<file path="src/rtl/ysyx_24090012_lsu_wb_tx.sv">
// LSU-to-WBU transmit buffer: 2-entry FIFO that formats load data at enqueue
// and presents the head entry to the write-back unit.
module ysyx_24090012_lsu_wb_tx #(
    parameter int DATA_WIDTH = 32
) (
    input  logic                  clock,
    input  logic                  reset,
    input  logic                  flush,
    input  logic                  in_valid,
    output logic                  in_ready,
    input  logic [DATA_WIDTH-1:0] in_inst,
    input  logic [DATA_WIDTH-1:0] in_next_pc,
    input  logic [63:0]           in_num,
    input  logic [DATA_WIDTH-1:0] in_addr,
    input  logic [DATA_WIDTH-1:0] in_alu_result,
    input  logic [DATA_WIDTH-1:0] in_mem_rdata,
    output logic                  rd_valid,
    input  logic                  rd_ready,
    output logic [DATA_WIDTH-1:0] wdata,
    output logic [DATA_WIDTH-1:0] lsu_to_wbu_inst,
    output logic [DATA_WIDTH-1:0] next_pc,
    output logic [63:0]           num,
    output logic [DATA_WIDTH-1:0] sim_lsu_addr,
    output logic [1:0]            occupancy
);

    logic [DATA_WIDTH-1:0] wdata_q   [2];
    logic [DATA_WIDTH-1:0] inst_q    [2];
    logic [DATA_WIDTH-1:0] next_pc_q [2];
    logic [63:0]           num_q     [2];
    logic [DATA_WIDTH-1:0] addr_q    [2];

    logic                  wptr;
    logic                  rptr;
    logic [1:0]            occ;
    logic                  enq;
    logic                  deq;
    logic [7:0]            byte_lane;
    logic [15:0]           half_lane;
    logic [DATA_WIDTH-1:0] load_data;
    logic [DATA_WIDTH-1:0] enq_wdata;

    assign in_ready  = (occ != 2'd2);
    assign rd_valid  = (occ != 2'd0);
    assign occupancy = occ;
    assign enq       = in_valid && in_ready;
    assign deq       = rd_valid && rd_ready;

    assign wdata           = wdata_q[rptr];
    assign lsu_to_wbu_inst = inst_q[rptr];
    assign next_pc         = next_pc_q[rptr];
    assign num             = num_q[rptr];
    assign sim_lsu_addr    = addr_q[rptr];

    // Misaligned halfword/word loads silently use the aligned lanes.
    always_comb begin
        byte_lane = 8'd0;
        half_lane = in_addr[1] ? in_mem_rdata[31:16] : in_mem_rdata[15:0];
        load_data = in_mem_rdata;
        unique case (in_addr[1:0])
            2'd0: byte_lane = in_mem_rdata[7:0];
            2'd1: byte_lane = in_mem_rdata[15:8];
            2'd2: byte_lane = in_mem_rdata[23:16];
            2'd3: byte_lane = in_mem_rdata[31:24];
            default: byte_lane = 8'd0;
        endcase
        unique case (in_inst[14:12])
            3'b000: load_data = {{(DATA_WIDTH-8){byte_lane[7]}}, byte_lane};
            3'b001: load_data = {{(DATA_WIDTH-16){half_lane[15]}}, half_lane};
            3'b100: load_data = {{(DATA_WIDTH-8){1'b0}}, byte_lane};
            3'b101: load_data = {{(DATA_WIDTH-16){1'b0}}, half_lane};
            default: load_data = in_mem_rdata;
        endcase
        enq_wdata = (in_inst[6:0] == 7'b0000011) ? load_data : in_alu_result;
    end

    always_ff @(posedge clock) begin
        if (reset) begin
            for (int i = 0; i < 2; i++) begin
                wdata_q[i]   <= '0;
                inst_q[i]    <= '0;
                next_pc_q[i] <= '0;
                num_q[i]     <= '0;
                addr_q[i]    <= '0;
            end
            wptr <= 1'b0;
            rptr <= 1'b0;
            occ  <= 2'd0;
        end else if (flush) begin
            wptr <= 1'b0;
            rptr <= 1'b0;
            occ  <= 2'd0;
        end else begin
            if (enq) begin
                wdata_q[wptr]   <= enq_wdata;
                inst_q[wptr]    <= in_inst;
                next_pc_q[wptr] <= in_next_pc;
                num_q[wptr]     <= in_num;
                addr_q[wptr]    <= in_addr;
                wptr            <= wptr + 1'b1;
            end
            if (deq) begin
                rptr <= rptr + 1'b1;
            end
            if (enq && !deq) begin
                occ <= occ + 2'd1;
            end else if (!enq && deq) begin
                occ <= occ - 2'd1;
            end
        end
    end

endmodule

</file>
<file path="config.mk">
export PLATFORM = ihp-sg13g2
export DESIGN_NAME = ysyx_24090012_lsu_wb_tx
export DESIGN_NICKNAME = d
export VERILOG_FILES = /design/src/rtl/ysyx_24090012_lsu_wb_tx.sv
export SDC_FILE = /design/constraint.sdc
export NUM_CORES = 1
export LEC_CHECK = 0
export BUFFER_PORTS_ARGS = -buffer_cell sg13g2_buf_2
export CORE_MARGIN = 20
export CORE_UTILIZATION = 55
export DETAILED_ROUTE_END_ITERATION = 12
export PLACE_DENSITY = 0.81
export SLEW_MARGIN = 0
export SYNTH_ARGS = -nofsm -noshare
export SYNTH_HDL_FRONTEND = slang
export SYNTH_SLANG_ARGS = --single-unit
</file>
<file path="constraint.sdc">
create_clock -name clock -period 2.6 [get_ports clock]
set_input_delay 0.39 -clock clock [delete_from_list [all_inputs] [get_ports clock]]
set_output_delay 0.39 -clock clock [all_outputs]
set_load 0.005 [all_outputs]
</file>
* Word level (Yosys, flattened, before mapping)
Memory sizes are Yosys's and may differ from the RTL's. A register that Yosys moved wholly into a read port is not among the register bits.
Index checks and enable logic that the tools add are counted.
** Word-level totals
- RAM bits :: 384
- Logic and storage cells :: 73
- Input port bits :: 229
- Memories :: 5
- Output and inout port bits :: 196
- Flip-flop bits (word level) :: 4
** Memory list
- num_q :: words 2, bits a word 64, read ports 1, clocked after Yosys merged registers in 1, wr ports 2, RTL line 30 : logic [63:0] num_q [2];
- addr_q :: words 2, bits a word 32, read ports 1, clocked after Yosys merged registers in 1, wr ports 2, RTL line 31 : logic [DATA_WIDTH-1:0] addr_q [2];
- inst_q :: words 2, bits a word 32, read ports 1, clocked after Yosys merged registers in 1, wr ports 2, RTL line 28 : logic [DATA_WIDTH-1:0] inst_q [2];
- next_pc_q :: words 2, bits a word 32, read ports 1, clocked after Yosys merged registers in 1, wr ports 2, RTL line 29 : logic [DATA_WIDTH-1:0] next_pc_q [2];
- wdata_q :: words 2, bits a word 32, read ports 1, clocked after Yosys merged registers in 1, wr ports 2, RTL line 27 : logic [DATA_WIDTH-1:0] wdata_q [2];
** Operators by class
- Add/subtract/negate cells :: 4
- Muxes and demuxes :: 37
- Reductions and logical operators :: 16
- Eq/ne operators :: 8
** Operator list (count)
- 2-to-1 mux 32 bit :: 5
- case mux 32 bit (4 select lines) :: 1
- OR reduction 32 bit :: 4
- 2-to-1 mux 64 bit :: 1
- OR reduction 64 bit :: 1
- case mux 8 bit (4 select lines) :: 1
- 2-to-1 mux 1 bit :: 26
- 2-to-1 mux 16 bit :: 1
- == test 7 x 2 -> 1 bit, second input constant :: 1
- == test 3 bit, second input constant :: 2
- == test 2 bit, second input constant :: 2
- logical AND 1 bit :: 4
- 2-to-1 mux 2 bit :: 2
- nonzero test 2 bit :: 2
- == test 3 x 1 -> 1 bit, second input constant :: 1
- zero test 3 bit :: 1
- adder 1 bit, second input constant :: 2
- adder 2 x 1 -> 2 bit, second input constant :: 1
- == test 2 x 1 -> 1 bit, second input constant :: 1
- zero test 1 bit :: 2
- zero test 2 bit :: 1
- inequality test 2 bit, second input constant :: 1
- OR reduction 2 bit :: 1
- subtractor 2 x 1 -> 2 bit, second input constant :: 1

* Depth between registers and ports, before layout
Gate-level depths: netlist of run 1.
- Depth in word-level cells :: 8
- Depth in mapped cells :: 11
- Mapped depth without buffers :: 5

* Least setup slack after synthesis of run 1
OpenSTA, ideal clock, no wires.
- Path type :: in2reg
- Start :: input port in_inst[3]
- End :: memory wdata_q[1][20]
- Path buffers :: 4
- Data required time :: 2481 ps
- Library setup time :: 119 ps
- Stages on the path :: 8
- Arrival :: 1149 ps
- Setup slack :: 1332 ps
- Path through :: or4_1 -> buf_4 -> nor2_2 -> buf_8 -> nand4_1 -> buf_4 -> buf_8 -> nand3_1
** RTL lines
- start: declaration :: RTL line 11 : input logic [DATA_WIDTH-1:0] in_inst,
- end: declaration :: RTL line 27

==> flow_metrics.py, run 1 <==
metrics = {
    "outcome": {
        "outcome": "finished, final reports clean",
    },
    "timing": {
        "drv_fanout": 0,
        "worst_pin_slew_ns": 0.4372,
        "whs_ns": 0.2138,
        "finalMaxSlewViolations": 0,
        "final-setup-viol-count": 0,
        "min_period_ns": 2.073,
        "setup_tns_ns": 0,
        "finClkSkew_ns": 0.01243,
        "timing_hold_violations_final": 0,
        "worst_slew_margin_rel": 0.8256,
        "fin_crit_sh": 0.7974,
        "rsz0062_at_grt": "no",
        "clock.fmax_ghz": 0.4823,
    },
    "finish": {
        "antenna_cells": 0,
        "synthToLayoutAreaGrowth_pct": 23.19,
        "drive_gt1_frac": 0.1612,
        "num-nets-final": 3430,
    },
    "floorplan": {
        "num_rows": 67,
        "die_w_um": 296.5,
        "taps": 0,
        "core-area_mm2": 0.06479,
        "dieArea_mm2": 0.08789,
        "num_io_pins": 425,
        "initial_core_util": 0.5583,
        "fp.dieH_um": 296.5,
    },
    "critical_path": {
        "worst_setup_path_start_kind": "register",
        "crit_required_ns": 2.21,
        "critPathKind": "reg2out",
        "arrival_ns": 1.68,
        "r2r_start": "occupancy[1]",
        "endpoint_kind": "output pin",
        "path_max_fanout": 8,
    },
    "clock_tree": {
        "clk_latency_ns": 0.34,
        "cts_buffer_depth": 3,
        "cts-resized-gates": 0,
        "cts_num_sinks": 389,
        "tritoncts": "done",
        "root_buffer": "buf_8",
        "postCtsSetupBuffers": 0,
        "htreeDepth": 3,
        "clkTransAtPathRegs_ns": 0.03,
        "cts_inserted_buffers": 58,
        "ctsHoldBuffers": 0,
    },
    "yosys": {
        "synth_most_common_cell": "o21ai_1",
        "synth.avg_cell_area_um2": 15.94,
        "ys.warnings.count": 1,
        "synth-seq-cells": 389,
        "synthFlopType": "dfrbpq_1",
        "ys_seq_area_frac": 0.5268,
        "ys_types": 36,
        "yosys.area.top_type": "dfrbpq_1",
        "synth_common_cells": "565 x o21ai_1, 513 x nand2_1, 389 x dfrbpq_1",
        "synth_area_leaders": "dfrbpq_1 53%, o21ai_1 14%, nand2_1 10%, inv_1 4.9%, buf_8 4.7%",
        "synth_area_mm2": 0.03618,
        "synth_top_area_frac": 0.5268,
        "syn-instance-count": 2270,
    },
    "run": {
        "cap_violations": 0,
    },
    "drt": {
        "wl_metal4_mm": 3.421,
        "wl_metal2_mm": 42.43,
        "via_per_inst": 5.484,
        "drt_iter0_markers": 951,
        "ant_nets": 0,
        "vias": 17590,
        "wl_per_cell_um": 25.35,
        "drtPass1Iterations": 7,
        "remaining_drc_errors": 0,
        "dr_wl_metal3_mm": 35.39,
        "wirelength_mm": 81.29,
    },
    "global_routing": {
        "antenna_found_initial": 0,
        "grtUsageTotal": 0.1174,
        "grt_max_degree": 9,
        "grt_pass1_vias": 17980,
        "overflow": 0,
        "grt_pass1_wl_mm": 124.0,
    },
    "worst_hold_path": {
        "min_from": "in_inst[17]",
        "hp-class": "in2reg",
    },
    "power_and_ir_drop": {
        "powerDensity_mw_per_mm2": 322.7,
        "leakage_nw": 1546,
        "ir_drop_mv": 7.229,
    },
    "placed_design": {
        "dp.final_hpwl_mm": 65.06,
        "port_buffers": 424,
        "gpl.final_weighted_congestion": 0.6110,
    },
}
[layer usage]
layer / part of all wire / track usage
Metal4: 0.042 / 0.005779
Metal5: 0.00062 / 0
Metal2: 0.52 / 0.2923
Metal3: 0.44 / 0.1833
[stage by stage]
step	area, um^2	setup WS [ns]	util	instances	power (mW)
detailed placement	41790	0.5662	0.6450	3141	9.280
global route	44570	0.3243	0.6878	3207	14.70
finish	44570	0.5268	0.6878	3207	14.38
global placement	41790	0.6358	0.6450	3141	9.258
CTS	44570	0.4747	0.6878	3207	14.39
floorplan	38990	1.332	-	2658	8.953
[critical path, cell delays in order, from the launching register on]
cell and delay [ns]:
dfrbpq_1 0.32, buf_8 0.16, buf_1 0.16, buf_1 0.21
buf_1 0.20, nand2_1 0.08, o21ai_1 0.08, buf_2 0.13
[flip-flops by register name (all words and copies together), names as in the netlist, named ones only]
name,flops
num_q,128
addr_q,64
inst_q,64
next_pc_q,64
wdata_q,64
occupancy,2
rptr,1
wptr,1
[layout by cell type (no fill, tap or decap), types with 10 or more instances in the layout]
cell      instances
nor2b_1          10
or3_1            16
o21ai_1         565
a21oi_1          11
buf_16           56
buf_2           436
mux2_1           35
tiehi           389
buf_8            12
nand3_1          39
nand3b_1         73
and2_1           19
a221oi_1         11
inv_1           325
dfrbpq_1        389
a21o_1           33
nand2_1         513
buf_1           228
[cell families after synthesis]
logic type	Yosys count	share of synthesized area
and+or+nand+nor	710	0.1648
AOI/OAI and AO/OA	624	0.1616
xor gates and xnor gates	1	0.0004012
buffers and inverters	510	0.1287
other	1	0.0002006
muxes	35	0.01755
DFF	389	0.5268
[cell type report]
class,instances,area (um^2)
tie,389,2823
inverter,327,1794
sequential,389,19060
timing repair buffer,666,5657
clock buffer,66,2776
fill,3034,20230
multi-input combinational,1370,12460
[report_power, final]
group / internal (mW) / switching (mW) / total, mW
Sequential: 8.34 / 0.0410 / 8.38
Combinational: 0.330 / 0.526 / 0.857
Clock: 3.39 / 1.76 / 5.14
[final timing paths]
kind,slack [ns],endpoint,cells after the start
max,0.53,lsu_to_wbu_inst[19],7
min,0.21,inst_q[0][17],3
max reg2reg,0.80,inst_q[0][23],8
min reg2reg,0.29,next_pc_q[1][29],2
Note: power is estimated with default switching activity, not from simulation.
==> inputs of run 2 (changes only) <==
CORE_UTILIZATION = 51   (was 55)
PLACE_DENSITY = 0.79   (was 0.81)
clock period = 1.9 ns   (was 2.6 ns; I/O delays follow)
==> flow_metrics.py, run 2 (synthesis gave the netlist of run 1 again) <==
metrics = {
    "drt": {
        "wl_per_cell_um": 25.45,
        "ant_nets": 0,
        "drtPass1Iterations": 5,
        "wirelength_mm": 82.29,
        "vias": 17660,
        "drt_iter0_markers": 931,
        "remaining_drc_errors": 0,
        "via_per_inst": 5.459,
    },
    "finish": {
        "drive_gt1_frac": 0.1660,
        "fillers": 3479,
        "synthToLayoutAreaGrowth_pct": 24.15,
        "layout_common_cells": "565 x o21ai_1, 513 x nand2_1, 443 x buf_2, 389 x dfrbpq_1, 389 x tiehi",
        "largest-register": "num_q",
        "antenna_cells": 0,
        "num-nets-final": 3457,
        "final_common_cell": "o21ai_1",
        "largest_reg_flops": 128,
    },
    "worst_hold_path": {
        "hold-path-cell-count": 3,
        "hp-class": "in2reg",
    },
    "global_routing": {
        "busiest_layer": "Metal2",
        "grt_pass1_vias": 17990,
        "grt_pass1_wl_mm": 124.5,
        "grtUsageTotal": 0.1114,
        "overflow": 0,
        "antenna_found_initial": 0,
        "grt_use_metal2": 0.2797,
        "use_metal4": 0.0007305,
        "metal3_usage": 0.1758,
        "grt_max_degree": 9,
    },
    "floorplan": {
        "dieArea_mm2": 0.09384,
        "num_rows": 69,
        "initial_core_util": 0.5216,
        "die_w_um": 306.3,
        "core-area_mm2": 0.06936,
        "taps": 0,
        "num_io_pins": 425,
        "fp.dieH_um": 306.3,
    },
    "clock_tree": {
        "postCtsSetupBuffers": 0,
        "root_buffer": "buf_8",
        "cts_inserted_buffers": 58,
        "cts_buffer_depth": 3,
        "cts_num_sinks": 389,
        "tritoncts": "done",
        "clkTransAtPathRegs_ns": 0.03,
        "ctsHoldBuffers": 0,
        "clk_latency_ns": 0.35,
        "cts-resized-gates": 0,
        "htreeDepth": 3,
    },
    "timing": {
        "finClkSkew_ns": 0.006512,
        "setup_tns_ns": 0,
        "timing_hold_violations_final": 0,
        "rsz0062_at_grt": "no",
        "worst_slew_margin_rel": 0.8377,
        "worst_pin_slew_ns": 0.4071,
        "clock.fmax_ghz": 0.5733,
        "final-setup-viol-count": 0,
        "drv_fanout": 0,
        "finalMaxSlewViolations": 0,
        "fin_crit_sh": 0.9180,
        "min_period_ns": 1.744,
    },
    "power_and_ir_drop": {
        "leakage_nw": 1796,
        "power.internal_mw": 16.51,
        "combPwrFrac": 0.060,
        "pwr-share-seq": 0.582,
        "power_mw": 19.70,
        "powerDensity_mw_per_mm2": 438.5,
        "clkPwrFrac": 0.357,
        "switching_share": 0.1616,
        "switching_power_mw": 3.184,
        "ir_drop_mv": 18.11,
    },
    "critical_path": {
        "crit_required_ns": 1.62,
        "worst_setup_path_start_kind": "register",
        "critPathKind": "reg2out",
        "r2r_start": "occupancy[1]",
        "r2r_end": "wdata_q[1][12]",
        "arrival_ns": 1.46,
        "endpoint_kind": "output pin",
        "crit_end": "lsu_to_wbu_inst[7]",
        "path_max_fanout": 8,
        "r2r_slack_ns": 0.34,
        "worstRegToRegCells": 8,
    },
    "placed_design": {
        "port_buffers": 424,
        "dp.final_hpwl_mm": 66.39,
        "gpl.final_weighted_congestion": 0.5957,
    },
    "outcome": {
        "outcome": "finished, final reports clean",
    },
    "run": {
        "cap_violations": 0,
    },
}
## run 2: worst min-delay path by stage
stage                    from          endpoint  slack [ns]
3_3_place_gp   wdata_q[1][12]    wdata_q[1][12]        0.29
5_1_grt            in_num[53]      num_q[1][53]        0.06
4_1_cts            in_num[35]      num_q[1][35]        0.06
6_report       in_next_pc[27]  next_pc_q[1][27]        0.11
3_5_place_dp     num_q[1][33]      num_q[1][33]        0.29
2_1_floorplan   wdata_q[0][0]     wdata_q[0][0]        0.27
## run 2: cell type report
class / count / area (um^2) / share of cell area
timing repair buffer: 693 / 6006 / 0.1337
inverter: 327 / 1794 / 0.03995
tie: 389 / 2823 / 0.06286
sequential: 389 / 19060 / 0.4243
clock buffer: 66 / 2776 / 0.06181
multi-input combinational: 1370 / 12460 / 0.2774
## run 2: routing by layer
| layer | vias up | routed length, um |
|---|---|---|
| Metal1 | 9132 | - |
| Metal2 | 8043 | 43830 |
| Metal3 | 481 | 35810 |
| Metal4 | 0 | 2654 |
| Metal5 | - | 0 |
## run 2: worst max-delay path: stages, from the launching register on
cell and delay, ns:
dfrbpq_1 0.22, buf_8 0.11, buf_2 0.13, buf_1 0.17, buf_1 0.21, nand2_1 0.09
o21ai_1 0.06, buf_2 0.12
## run 2: power groups by stage
stage	clock network (mW)	logic (mW)	registers [mW]
floorplan	0	0.713	11.5
global placement	0	1.14	11.6
detailed placement	0	1.16	11.6
CTS	7.08	1.17	11.5
global route	7.34	1.32	11.5
finish	7.04	1.19	11.5
## run 2: per-stage QoR
stage	util	cells	hold WS [ns]	area, um^2	setup slack [ns]
5_1_grt	0.6476	3234	0.05551	44910	0.004701
3_5_place_dp	0.6075	3168	0.2895	42140	0.2850
6_report	0.6476	3234	0.1070	44910	0.1558
3_3_place_gp	0.6074	3167	0.2854	42130	0.3123
4_1_cts	0.6476	3234	0.06409	44910	0.1117
2_1_floorplan	-	2658	0.2738	38990	0.7369
==> inputs of run 3 (changes only) <==
CORE_MARGIN = default   (was 20)
==> flow_metrics.py, run 3 (synthesis gave the netlist of run 1 again) <==
metrics = {
    "critical_path": {
        "arrival_ns": 1.46,
        "endpoint_kind": "output pin",
        "r2r_slack_ns": 0.22,
        "crit_required_ns": 1.62,
        "worst_setup_path_start_kind": "register",
        "critPathKind": "reg2out",
        "r2r_end": "wdata_q[1][12]",
        "worstRegToRegCells": 8,
        "crit_end": "next_pc[2]",
        "r2r_start": "occupancy[1]",
        "path_max_fanout": 8,
    },
    "clock_tree": {
        "tritoncts": "done",
        "cts_num_sinks": 389,
        "htreeDepth": 3,
        "cts_buffer_depth": 3,
        "clkTransAtPathRegs_ns": 0.03,
        "cts_inserted_buffers": 58,
        "postCtsSetupBuffers": 0,
        "clk_latency_ns": 0.35,
        "root_buffer": "buf_8",
    },
    "global_routing": {
        "grt_max_degree": 9,
        "grt_pass1_wl_mm": 125.6,
        "grtUsageTotal": 0.1160,
        "antenna_found_initial": 0,
        "overflow": 0,
        "grt_pass1_vias": 18100,
    },
    "timing": {
        "worst_slew_margin_rel": 0.8188,
        "worst_pin_slew_ns": 0.4544,
        "finClkSkew_ns": 0.009105,
        "timing_hold_violations_final": 0,
        "setup_tns_ns": 0,
        "min_period_ns": 1.743,
        "clock.fmax_ghz": 0.5737,
        "rsz0062_at_grt": "no",
        "final-setup-viol-count": 0,
        "finalMaxSlewViolations": 0,
        "fin_crit_sh": 0.9173,
        "drv_fanout": 0,
    },
    "drt": {
        "drtPass1Iterations": 5,
        "drt_iter0_markers": 1105,
        "via_per_inst": 5.549,
        "wl_per_cell_um": 25.77,
        "vias": 18010,
        "ant_nets": 0,
        "wirelength_mm": 83.63,
        "remaining_drc_errors": 0,
    },
    "floorplan": {
        "die_w_um": 301.3,
        "initial_core_util": 0.5142,
        "core-area_mm2": 0.07036,
        "num_rows": 70,
        "dieArea_mm2": 0.09080,
        "num_io_pins": 425,
        "fp.dieH_um": 301.3,
        "taps": 0,
    },
    "placed_design": {
        "place_area_mm2": 0.04221,
        "port_buffers": 424,
        "gpl.final_weighted_congestion": 0.6120,
        "dp.final_hpwl_mm": 66.89,
    },
    "power_and_ir_drop": {
        "leakage_nw": 1861,
        "ir_drop_mv": 13.85,
        "powerDensity_mw_per_mm2": 438.7,
    },
    "finish": {
        "synthToLayoutAreaGrowth_pct": 24.36,
        "largest_reg_flops": 128,
        "layout_common_cells": "565 x o21ai_1, 513 x nand2_1, 460 x buf_2, 389 x tiehi, 388 x dfrbpq_1",
        "stdcell_area_mm2": 0.04499,
        "num-nets-final": 3468,
        "drive_gt1_frac": 0.1695,
        "fillers": 3508,
        "largest-register": "num_q",
        "antenna_cells": 0,
        "final_common_cell": "o21ai_1",
    },
    "worst_hold_path": {
        "hp-class": "in2reg",
        "hold-path-cell-count": 3,
    },
    "run": {
        "cap_violations": 0,
    },
    "outcome": {
        "outcome": "finished, final reports clean",
    },
}
run 3: worst min-delay path by stage:
| stage | startpoint | endpoint | slack, ns |
|---|---|---|---|
| floorplan | wdata_q[0][0] | wdata_q[0][0] | 0.27 |
| global placement | wdata_q[1][1] | wdata_q[1][1] | 0.28 |
| detailed placement | num_q[1][28] | num_q[1][28] | 0.29 |
| CTS | in_num[7] | num_q[1][7] | 0.06 |
| global route | in_num[54] | num_q[0][54] | 0.05 |
| finish | in_addr[14] | addr_q[1][14] | 0.10 |
run 3: final cells by class:
cell class | count | area [um^2] | area share
Timing Repair Buffer | 704 | 6080 | 0.1351
Clock buffer | 66 | 2776 | 0.06170
Tie cell | 389 | 2823 | 0.06275
Multi-Input combinational cell | 1370 | 12460 | 0.2769
Inverter | 327 | 1794 | 0.03989
Sequential cell | 389 | 19060 | 0.4236
run 3: critical path, cell delays in order (launching register included):
cell	delay (ns)
dfrbpq_2	0.27
buf_8	0.14
buf_8	0.07
buf_2	0.13
buf_2	0.11
buf_1	0.15
nand2_1	0.08
o21ai_1	0.06
buf_2	0.11
run 3: routing by layer:
| layer | routed length (um) | global-route usage | up-vias |
|---|---|---|---|
| Metal1 | - | - | 9179 |
| Metal2 | 43600 | 0.2914 | 8213 |
| Metal3 | 36260 | 0.1814 | 612 |
| Metal4 | 3760 | 0.001875 | 3 |
| Metal5 | 9 | 0 | - |
run 3: metrics by stage:
step | worst slack (ns) | utilization | instances | hold slack, ns | power (mW)
global placement | 0.2651 | 0.5997 | 3177 | 0.2849 | 12.70
detailed placement | 0.2247 | 0.5999 | 3179 | 0.2887 | 12.73
floorplan | 0.7369 | - | 2658 | 0.2738 | 12.25
finish | 0.1571 | 0.6394 | 3245 | 0.1043 | 19.74
global route | 0.01756 | 0.6394 | 3245 | 0.05111 | 20.21
CTS | 0.03946 | 0.6394 | 3245 | 0.06317 | 19.75
run 3: repair_timing:
action                                  CTS  global route
hold buffers                              0             0
gates resized for setup                   1             2
endpoints found under the setup margin   24            19
run 3: power breakdown:
part,internal [mW],total [mW],switching (mW)
Sequential,11.4,11.5,0.0571
Combinational,0.471,1.21,0.737
Clock,4.63,7.06,2.42
Total,16.5,19.7,3.22
